--- src/rtl/cycle_count_display.sv ---
// Pushbutton stopwatch counting clock cycles. Each stop converts the snapshot to BCD
// by double-dabble and pages the digits, most-significant page first, on a short display.
module cycle_count_display #(
    parameter int CNT_W       = 36,
    parameter int DIGITS      = 11,
    parameter int PAGE_DIGITS = 3,
    parameter int TICK_DIV    = 25000000,
    localparam int NPAGES     = (DIGITS + PAGE_DIGITS - 1) / PAGE_DIGITS,
    localparam int PG_W       = (NPAGES > 1) ? $clog2(NPAGES) : 1
) (
    input  logic                     CLOCK_50,
    input  logic                     rst,
    input  logic                     toggle_btn,
    input  logic                     clr,
    output logic [4*PAGE_DIGITS-1:0] digits,
    output logic [PG_W-1:0]          page_idx,
    output logic                     page_valid,
    output logic                     running,
    output logic                     busy
);
    localparam int BCD_W  = 4 * DIGITS;
    localparam int PAGE_W = 4 * PAGE_DIGITS;
    localparam int PAD_W  = PAGE_W * NPAGES;
    localparam int BIT_W  = (CNT_W > 1) ? $clog2(CNT_W) : 1;
    localparam int TICK_W = (TICK_DIV > 1) ? $clog2(TICK_DIV) : 1;

    localparam logic [BIT_W-1:0]  LAST_BIT  = BIT_W'(CNT_W - 1);
    localparam logic [TICK_W-1:0] LAST_TICK = TICK_W'(TICK_DIV - 1);
    localparam logic [PG_W-1:0]   TOP_PAGE  = PG_W'(NPAGES - 1);

    typedef enum logic [1:0] {
        IDLE,
        CONV,
        SHOW
    } state_t;

    logic              sync1_q;
    logic              sync2_q;
    logic              sync_prev_q;
    logic              toggle_pulse;

    state_t            state_q,   state_d;
    logic              running_q, running_d;
    logic [CNT_W-1:0]  count_q,   count_d;
    logic [CNT_W-1:0]  bin_q,     bin_d;
    logic [BCD_W-1:0]  bcd_q,     bcd_d;
    logic [BIT_W-1:0]  bit_q,     bit_d;
    logic [TICK_W-1:0] tick_q,    tick_d;
    logic [PG_W-1:0]   page_q,    page_d;
    logic [PAGE_W-1:0] digits_q,  digits_d;
    logic              valid_q,   valid_d;
    logic              busy_q,    busy_d;

    logic [BCD_W-1:0]  bcd_adj;
    logic [PAD_W-1:0]  bcd_pad;

    // Two-flop synchroniser plus one delayed copy for falling-edge detection.
    always_ff @(posedge CLOCK_50 or posedge rst) begin
        if (rst) begin
            sync1_q     <= 1'b1;
            sync2_q     <= 1'b1;
            sync_prev_q <= 1'b1;
        end else begin
            // NOTE: non-blocking assignments so every flop samples the pre-edge value;
            // blocking here would collapse the synchroniser chain into one flop.
            sync1_q     <= toggle_btn;
            sync2_q     <= sync1_q;
            sync_prev_q <= sync2_q;
        end
    end

    assign toggle_pulse = sync_prev_q & ~sync2_q;

    always_comb begin
        // NOTE: every next-state value gets its hold default first, so no branch
        // can leave a signal unassigned and infer a latch.
        state_d   = state_q;
        running_d = running_q;
        count_d   = count_q;
        bin_d     = bin_q;
        bcd_d     = bcd_q;
        bit_d     = bit_q;
        tick_d    = tick_q;
        page_d    = page_q;
        digits_d  = '1;
        valid_d   = 1'b0;
        busy_d    = 1'b0;
        bcd_adj   = bcd_q;
        bcd_pad   = '1;

        if (clr) begin
            count_d = '0;
        end else if (running_q) begin
            count_d = count_q + CNT_W'(1);
        end

        if (toggle_pulse) begin
            running_d = ~running_q;
        end

        for (int i = 0; i < DIGITS; i++) begin
            if (bcd_q[4*i +: 4] >= 4'd5) begin
                bcd_adj[4*i +: 4] = bcd_q[4*i +: 4] + 4'd3;
            end
        end

        unique case (state_q)
            IDLE: begin
                // Snapshot includes this cycle's increment so the result equals count after the stop.
                if (toggle_pulse && running_q) begin
                    state_d = CONV;
                    bin_d   = count_d;
                    bcd_d   = '0;
                    bit_d   = '0;
                end
            end
            CONV: begin
                if (toggle_pulse) begin
                    state_d   = IDLE;
                    running_d = 1'b1;
                    page_d    = '0;
                    tick_d    = '0;
                end else begin
                    bcd_d = {bcd_adj[BCD_W-2:0], bin_q[CNT_W-1]};
                    bin_d = bin_q << 1;
                    bit_d = bit_q + BIT_W'(1);
                    if (bit_q == LAST_BIT) begin
                        state_d = SHOW;
                        page_d  = TOP_PAGE;
                        tick_d  = '0;
                    end
                end
            end
            SHOW: begin
                if (toggle_pulse) begin
                    state_d   = IDLE;
                    running_d = 1'b1;
                    page_d    = '0;
                    tick_d    = '0;
                end else if (tick_q == LAST_TICK) begin
                    tick_d = '0;
                    page_d = (page_q == '0) ? TOP_PAGE : page_q - PG_W'(1);
                end else begin
                    tick_d = tick_q + TICK_W'(1);
                end
            end
            default: begin
                state_d = IDLE;
                page_d  = '0;
                tick_d  = '0;
            end
        endcase

        // Positions above the converted digits read as blank on the top page.
        bcd_pad[BCD_W-1:0] = bcd_d;
        if (state_d == SHOW) begin
            for (int p = 0; p < NPAGES; p++) begin
                if (page_d == PG_W'(p)) begin
                    digits_d = bcd_pad[p*PAGE_W +: PAGE_W];
                end
            end
        end
        valid_d = (state_d == SHOW);
        busy_d  = (state_d == CONV);
    end

    always_ff @(posedge CLOCK_50 or posedge rst) begin
        if (rst) begin
            state_q   <= IDLE;
            running_q <= 1'b0;
            count_q   <= '0;
            bin_q     <= '0;
            bcd_q     <= '0;
            bit_q     <= '0;
            tick_q    <= '0;
            page_q    <= '0;
            digits_q  <= '1;
            valid_q   <= 1'b0;
            busy_q    <= 1'b0;
        end else begin
            state_q   <= state_d;
            running_q <= running_d;
            count_q   <= count_d;
            bin_q     <= bin_d;
            bcd_q     <= bcd_d;
            bit_q     <= bit_d;
            tick_q    <= tick_d;
            page_q    <= page_d;
            digits_q  <= digits_d;
            valid_q   <= valid_d;
            busy_q    <= busy_d;
        end
    end

    assign digits     = digits_q;
    assign page_idx   = page_q;
    assign page_valid = valid_q;
    assign running    = running_q;
    assign busy       = busy_q;

endmodule

--- config.mk ---
export PLATFORM = ihp-sg13g2
export DESIGN_NAME = cycle_count_display
export DESIGN_NICKNAME = d
export VERILOG_FILES = /design/src/rtl/cycle_count_display.sv
export SDC_FILE = /design/constraint.sdc
export NUM_CORES = 1
export LEC_CHECK = 0
export ABC_AREA = 1
export ABC_CLOCK_PERIOD_IN_PS = 7240
export BUFFER_PORTS_ARGS = -buffer_cell sg13g2_buf_2
export CAP_MARGIN = 20
export CELL_PAD_IN_SITES_DETAIL_PLACEMENT = 0
export CELL_PAD_IN_SITES_GLOBAL_PLACEMENT = 1
export CORE_MARGIN = 35
export CORE_UTILIZATION = 53
export CTS_CLUSTER_DIAMETER = 80
export DETAILED_ROUTE_END_ITERATION = 7
export GPL_ROUTABILITY_DRIVEN = 0
export PLACE_DENSITY_LB_ADDON = 0.1
export SYNTH_ARGS = -nofsm -noshare
export SYNTH_HDL_FRONTEND = slang
export SYNTH_SLANG_ARGS = --single-unit
--- constraint.sdc ---
create_clock -name CLOCK_50 -period 7.24 [get_ports CLOCK_50]
set_input_delay 2.172 -clock CLOCK_50 [delete_from_list [all_inputs] [get_ports CLOCK_50]]
set_output_delay 2.172 -clock CLOCK_50 [all_outputs]
set_load 0.02 [all_outputs]
--- ihp-sg13g2_excerpts/config.mk ---
# Some lines of ihp-sg13g2/config.mk
# A value set with ?= is a default, which the design's own settings replace.
export DONT_USE_CELLS += \
sg13g2_lgcp_1 \
sg13g2_sighold \
sg13g2_slgcp_1 \
sg13g2_dfrbp_2
export IO_PLACER_V ?= Metal2
export IO_PLACER_H ?= Metal3
export MIN_ROUTING_LAYER    ?= Metal2
export MAX_ROUTING_LAYER    ?= Metal5
--- ihp-sg13g2_excerpts/tech.lef ---
# Some lines of ihp-sg13g2/lef/sg13g2_tech.lef
LAYER Metal1
  TYPE ROUTING ;
  DIRECTION HORIZONTAL ;
  PITCH 0.42 ;
  WIDTH 0.16 ;
END Metal1
LAYER Metal2
  TYPE ROUTING ;
  DIRECTION VERTICAL ;
  PITCH 0.48 ;
  WIDTH 0.20 ;
END Metal2
LAYER Metal3
  TYPE ROUTING ;
  DIRECTION HORIZONTAL ;
  PITCH 0.42 ;
  WIDTH 0.20 ;
END Metal3
LAYER Metal4
  TYPE ROUTING ;
  DIRECTION VERTICAL ;
  PITCH 0.48 ;
  WIDTH 0.20 ;
END Metal4
LAYER Metal5
  TYPE ROUTING ;
  DIRECTION HORIZONTAL ;
  PITCH 0.42 ;
  WIDTH 0.20 ;
END Metal5
# Some lines of ihp-sg13g2/lef/sg13g2_stdcell.lef
SITE CoreSite
  CLASS CORE ;
  SIZE 0.48 BY 3.78 ;
END CoreSite
--- ihp-sg13g2_excerpts/setRC.tcl ---
# Some lines of ihp-sg13g2/setRC.tcl
# kohm/um and pF/um, for estimates until the routed wires are extracted.
set_layer_rc -layer Metal2 -resistance 2.53519E-03 -capacitance 1.69121E-04
set_layer_rc -layer Metal3 -resistance 1.54329E-03 -capacitance 1.82832E-04
set_layer_rc -layer Metal4 -resistance 6.31424E-04 -capacitance 1.66454E-04
set_layer_rc -layer Metal5 -resistance 6.84051E-04 -capacitance 8.57431E-05
set_wire_rc -signal -resistance 2.07259E-03 -capacitance 1.73072E-04
set_wire_rc -clock -resistance 2.48603E-03 -capacitance 1.44812E-04
--- ihp-sg13g2_excerpts/cells.lib ---
/* An excerpt, not the whole library; the values are those that the flow read. It holds, for a
   selection of cell families, the type with the most total area after synthesis. It also covers
   part of the worst setup path after synthesis. Delay tables are given for some arcs of that path,
   cut to the rows and columns near its slews and loads. Where several tables fit an arc's edges,
   the slowest sets its delay; tables that set no delay on this path are left out. Other cells,
   attributes and tables are omitted. */
/* ihp-sg13g2/lib/sg13g2_stdcell_typ_1p20V_25C.lib */
library (sg13g2_stdcell_typ_1p20V_25C) {
  delay_model : table_lookup;
  capacitive_load_unit (1,pf);
  leakage_power_unit : "1pW";
  time_unit : "1ns";
  voltage_unit : "1V";
  nom_temperature : 25;
  nom_voltage : 1.2;
  operating_conditions (sg13g2_stdcell_typ_1p20V_25C) {
    process : 1;
    temperature : 25;
    voltage : 1.2;
  }
  lu_table_template (TIMING_DELAY_7x7ds1) {
    variable_1 : input_net_transition;
    variable_2 : total_output_net_capacitance;
  }
  cell (sg13g2_a21oi_1) {
    area : 9.072;
    pin (Y) {
      direction : "output";
      function : "!((A1*A2)+B1)";
      timing () {
        related_pin : "B1";
        timing_sense : negative_unate;
        timing_type : combinational;
        when : "(A1 * !A2)";
        cell_rise (TIMING_DELAY_7x7ds1) {
          index_1 ("0.0186, 0.0966, 0.174");
          index_2 ("0.001, 0.0234");
          values ( \
            "0.0442518, 0.177882", \
            "0.0714742, 0.213119", \
            "0.0880628, 0.246723" \
          );
        }
      }
    }
    pin (A1) {
      direction : "input";
      capacitance : 0.00301392;
    }
    pin (A2) {
      direction : "input";
      capacitance : 0.00304949;
    }
    pin (B1) {
      direction : "input";
      capacitance : 0.00287829;
    }
  }
  cell (sg13g2_buf_1) {
    area : 7.2576;
    pin (X) {
      direction : "output";
      function : "A";
      timing () {
        related_pin : "A";
        timing_sense : positive_unate;
        timing_type : combinational;
        cell_rise (TIMING_DELAY_7x7ds1) {
          index_1 ("0.0186, 0.0966");
          index_2 ("0.0234, 0.039, 0.0648");
          values ( \
            "0.115315, 0.158891, 0.230819", \
            "0.149228, 0.192875, 0.26469" \
          );
        }
        cell_fall (TIMING_DELAY_7x7ds1) {
          index_1 ("0.0186, 0.0966");
          index_2 ("0.001, 0.0234");
          values ( \
            "0.0526983, 0.107891", \
            "0.0854813, 0.142136" \
          );
        }
      }
    }
    pin (A) {
      direction : "input";
      capacitance : 0.00226339;
    }
  }
  cell (sg13g2_dfrbpq_1) {
    area : 48.9888;
    cell_leakage_power : 510.516;
    pin (Q) {
      direction : "output";
      function : "IQ";
    }
    pin (CLK) {
      direction : "input";
      capacitance : 0.00276968;
    }
    pin (D) {
      direction : "input";
      capacitance : 0.00141962;
    }
    pin (RESET_B) {
      direction : "input";
      capacitance : 0.00508666;
    }
    ff (IQ,IQN) {
      clear : "RESET_B'";
      clocked_on : "CLK";
      next_state : "D";
    }
  }
  cell (sg13g2_inv_1) {
    area : 5.4432;
    cell_leakage_power : 63.0032;
    pin (Y) {
      direction : "output";
      function : "!(A)";
      timing () {
        related_pin : "A";
        timing_sense : negative_unate;
        timing_type : combinational;
        cell_rise (TIMING_DELAY_7x7ds1) {
          index_1 ("0.0186, 0.0966");
          index_2 ("0.001, 0.0234");
          values ( \
            "0.0205647, 0.0848969", \
            "0.0398334, 0.127379" \
          );
        }
        cell_fall (TIMING_DELAY_7x7ds1) {
          index_1 ("0.0186, 0.0966");
          index_2 ("0.001, 0.0234, 0.039");
          values ( \
            "0.0198838, 0.0721482, 0.106608", \
            "0.0396842, 0.11785, 0.155482" \
          );
        }
      }
    }
    pin (A) {
      direction : "input";
      capacitance : 0.00286745;
    }
  }
  cell (sg13g2_nand2_1) {
    area : 7.2576;
    cell_leakage_power : 81.2456;
    pin (Y) {
      direction : "output";
      function : "!(A*B)";
    }
    pin (A) {
      direction : "input";
      capacitance : 0.00288593;
    }
    pin (B) {
      direction : "input";
      capacitance : 0.00297812;
    }
  }
  cell (sg13g2_nor2_1) {
    area : 7.2576;
    cell_leakage_power : 82.9235;
    pin (Y) {
      direction : "output";
      function : "!(A+B)";
    }
    pin (A) {
      direction : "input";
      capacitance : 0.00304068;
    }
    pin (B) {
      direction : "input";
      capacitance : 0.00291906;
    }
  }
  cell (sg13g2_o21ai_1) {
    area : 9.072;
    cell_leakage_power : 126.64;
    pin (Y) {
      direction : "output";
      function : "!((A1+A2)*B1)";
      timing () {
        related_pin : "A2";
        timing_sense : negative_unate;
        timing_type : combinational;
        cell_rise (TIMING_DELAY_7x7ds1) {
          index_1 ("0.0186, 0.0966, 0.174");
          index_2 ("0.001, 0.0234, 0.039");
          values ( \
            "0.0584838, 0.216364, 0.323736", \
            "0.0878974, 0.251992, 0.359716", \
            "0.108542, 0.286795, 0.394957" \
          );
        }
      }
      timing () {
        related_pin : "B1";
        timing_sense : negative_unate;
        timing_type : combinational;
        when : "(!A1 * A2)";
        cell_fall (TIMING_DELAY_7x7ds1) {
          index_1 ("0.0966, 0.174, 0.3294");
          index_2 ("0.001, 0.0234, 0.039");
          values ( \
            "0.0513187, 0.164905, 0.230136", \
            "0.0623565, 0.198658, 0.268314", \
            "0.0764785, 0.250706, 0.332275" \
          );
        }
      }
    }
    pin (A1) {
      direction : "input";
      capacitance : 0.00337155;
    }
    pin (A2) {
      direction : "input";
      capacitance : 0.0033406;
    }
    pin (B1) {
      direction : "input";
      capacitance : 0.00320963;
    }
  }
}
# Use of the excerpt's cells after synthesis
[synth_cell_usage]
columns = ["cell", "n", "total_area_um2"]
rows = [
  ["dfrbpq_1", 167, 8181.1],
  ["inv_1", 184, 1001.5],
  ["o21ai_1", 104, 943.5],
  ["nand2_1", 122, 885.4],
  ["nor2_1", 85, 616.9],
  ["a21oi_1", 65, 589.7],
  ["buf_1", 29, 210.5],
  ["other types (25)", 266, 2823.1],
  ["total", 1022, 15251.7],
]

# Cell delays on the worst setup path before layout
# No wires, ideal clock.
[synth_path_start]
kind = "input to register"
port_arrival_ns = 2.1720
[synth_arcs]
columns = ["cell", "arc", "edge_in_out", "in_slew_ns", "fanout", "output_load_pF", "arc_delay_ns", "t_out_ns"]
rows = [
  ["buf_1", "A->X", "fall->fall", 0.0000, 7, 0.0192, 0.0896, 2.2616],
  ["inv_1", "A->Y", "fall->rise", 0.0674, 4, 0.0120, 0.0713, 2.3329],
  ["buf_1", "A->X", "rise->rise", 0.0641, 10, 0.0308, 0.1557, 2.4886],
  ["o21ai_1", "B1->Y", "rise->fall", 0.1335, 1, 0.0028, 0.0666, 2.5552],
  ["a21oi_1", "B1->Y", "fall->rise", 0.0494, 2, 0.0043, 0.0754, 2.6306],
  ["inv_1", "A->Y", "rise->fall", 0.0675, 1, 0.0032, 0.0389, 2.6694],
  ["o21ai_1", "A2->Y", "fall->rise", 0.0258, 1, 0.0014, 0.0641, 2.7335],
]
[synth_path_end]
t_arrival_ns = 2.7335
t_required_ns = 7.1117
path_slack_ns = 4.3781

==> flow_metrics.env <==
export IMPL_status="finished, violations left"
export IMPL_violations="max-fanout violations"
export IMPL_post_synth_xor_area_fraction=0.0190
export IMPL_route_metal3_wl_um=12000
export IMPL_cp_start_kind="input port"
export IMPL_grt_use_total=0.0616
export IMPL_io_buffers=20
export IMPL_yosys_most_used_dff="dfrbpq_1"
export IMPL_ys_types=32
export IMPL_critPathSlowestCell="buf_1"
export IMPL_nFillCells=1515
export IMPL_grt_pass1_vias=6977
export IMPL_ir_drop_uv=3550
export IMPL_post_cts_setup_buffers=0
export IMPL_cts_resized=0
export IMPL_final_setup_skew_ns=0.0228
export IMPL_r2r_slack_ns=4.96
export IMPL_yosysWarningCount=1
export IMPL_area_growth_pct=12.9
export IMPL_syn_area_um2=15300
export IMPL_fin_crit_sh=0.483
export IMPL_cts_clk_slew_worst_paths_ns=0.03
export IMPL_rsz0062_at_grt="false"
export IMPL_grt_overflow=0
export IMPL_cap_violations=0
export IMPL_die_w_um=240
export IMPL_hpwl_um=19800
export IMPL_dr_pass1_iters=4
export IMPL_path_max_fanout=8
export IMPL_drv_slew=0
export IMPL_grt_pass1_wl_um=43100
export IMPL_worstMarginPinSlew_ns=0.326
export IMPL_tap_cells=0
export IMPL_path_cells="buf_2 > inv_1 > buf_1 > buf_1 > buf_1 > buf_1 > buf_1 > buf_1"
export IMPL_grt_start_max_net_pins=17
export IMPL_synth_compound_area_frac=0.149
export IMPL_antenna_found_initial=0
export IMPL_core_area_um2=28200
export IMPL_netlist_top_cells_count="inv_1 (184), dfrbpq_1 (167), nand2_1 (122)"
export IMPL_regArea_um2=8180
export IMPL_cts_tree="built"
export IMPL_wl_per_cell_um=23.2
export IMPL_root_buffer="buf_8"
export IMPL_p_per_area_nw_per_um2=173
export IMPL_placed_area_um2=15700
export IMPL_synth_top_area_cell="dfrbpq_1"
export IMPL_min_delay_path_depth=0
export IMPL_drcViolationCount=0
export IMPL_cp_common_cell="buf_1"
export IMPL_cp_required_ns=7.42
export IMPL_synth_seq_cells=167
export IMPL_cts_hold_buf=0
export IMPL_holdWs_ns=0.191
export IMPL_r2r_start="state_q[0]$_DFF_PP0_"
export IMPL_layout_nets=1135
export IMPL_hp_class="reg -> reg"
export IMPL_std_cell_rows=44
export IMPL_die_h_um=240
export IMPL_r2r_end="digits[10]$_DFF_PP1_"
export IMPL_worstSetupStartpoint="rst"
export IMPL_die_area_um2=57400
export IMPL_yosys_area_share_simple=0.209
export IMPL_htreeDepth=5
export IMPL_syn_instance_count=1022
export IMPL_ff2ff_path_depth=14
export IMPL_drt_wl_total_um=26400
export IMPL_fanout_violations=1
export IMPL_synth_comb_area_leader="simple AND/OR/NAND/NOR gates"
export IMPL_setup_viol=0
export IMPL_synth_nets=1026
export IMPL_drive_gt1_frac=0.0819
export IMPL_dr_first_iter_drc_count=280
export IMPL_multi_input_area_um2=5750
export IMPL_via_count=6791
export IMPL_hold_viol_final=0
export IMPL_p_leak_nw=769
export IMPL_slew_headroom=0.870
export IMPL_crit_path_max_incr_delay_ns=0.26
export IMPL_metal2_length_um=14100
export IMPL_cts_buffers=49
export IMPL_final_cell_area_um2=17200
export IMPL_synth_avg_cell_area_um2=14.9
export IMPL_antenna_left=0
export IMPL_dr_wl_metal4_um=221
export IMPL_synth_top_area_frac=0.536
export IMPL_cts_buffer_depth=3
export IMPL_cts_sinks=167
export IMPL_period_needed_ns=3.49
export IMPL_muxShareOfSynthArea=0
export IMPL_worstPathArrival_ns=3.68
export IMPL_crit_type="in -> async"
export IMPL_io_pins=21
export IMPL_vias_per_cell=5.98
export IMPL_crit_end="tick_q[24]$_DFFE_PP0P_"
export IMPL_insertion_delay_ns=0.38
export IMPL_clock_fmax_mhz=286
export IMPL_antenna_diode_count=0
export IMPL_synth_most_common_cell="inv_1"
export IMPL_start_util=0.541
export IMPL_ys_top_cells_by_area="dfrbpq_1 (54%), inv_1 (6.6%), o21ai_1 (6.2%)"
export IMPL_end_kind="async pin"
export IMPL_yosysSeqAreaShare=0.536
export IMPL_setup_tns_ns=0
[final cells by class]
cell class,instances,share of cell area
Multi-Input combinational cell,632,0.334
Clock inverter,7,0.00221
Sequential cell,167,0.475
Timing Repair Buffer,94,0.0417
Inverter,187,0.0594
Clock buffer,49,0.0874
[worst min-delay path by stage]
stage / to / slack [ns] / startpoint
floorplan: sync2_q$_DFF_PP1_ / 0.18 / sync1_q$_DFF_PP1_
global placement: sync2_q$_DFF_PP1_ / 0.19 / sync1_q$_DFF_PP1_
detailed placement: sync2_q$_DFF_PP1_ / 0.18 / sync1_q$_DFF_PP1_
CTS: sync2_q$_DFF_PP1_ / 0.19 / sync1_q$_DFF_PP1_
global route: sync2_q$_DFF_PP1_ / 0.20 / sync1_q$_DFF_PP1_
finish: sync2_q$_DFF_PP1_ / 0.19 / sync1_q$_DFF_PP1_
[cell families after synthesis]
family          after synthesis
compound gates              235
xor+xnor                     20
buf+inv                     223
flops                       167
simple gates                377
[flip-flops by register name (all words and copies together), names as in the netlist]
| name | flops |
|---|---|
| state_q | 2 |
| tick_q | 25 |
| sync2_q | 1 |
| bcd_q | 44 |
| page_idx | 2 |
| digits | 12 |
| sync_prev_q | 1 |
| bit_q | 6 |
| running | 1 |
| bin_q | 36 |
| sync1_q | 1 |
| count_q | 36 |
[stage by stage]
stage,util,setup WS (ns),std cells,power [W]
after floorplan,-,2.02,1022,0.00190
after global placement,0.556,3.36,1080,0.00202
after detailed placement,0.556,3.34,1080,0.00202
after CTS,0.611,3.74,1136,0.00298
after global routing,0.611,3.64,1136,0.00310
final,0.611,3.75,1136,0.00298
[power by group]
group          internal (W)  switching, W
registers           0.00148     0.0000703
logic              0.000170      0.000299
clock network      0.000658      0.000302
total               0.00230      0.000671
[critical path: cells and delay by family]
family	cells	cell delay [ns]
buf+inv	8	1.52
[cell usage in the layout, fill, tap and decap left out, types with 20 or more instances in the layout]
master,instances
nor2_1,85
buf_2,20
o21ai_1,104
buf_1,74
nor2b_1,20
buf_8,33
dfrbpq_1,167
inv_1,191
nand2_1,122
a21oi_1,65
nor3_1,36
a22oi_1,52
nand3_1,47
[routing by layer]
metal	vias to the layer above	part of all wire	GRT usage
Metal1	3682	-	-
Metal2	3042	0.54	0.147
Metal3	65	0.45	0.103
Metal4	2	0.0084	0
Metal5	-	0.00023	0
Note: power is estimated with default switching activity, not from simulation.
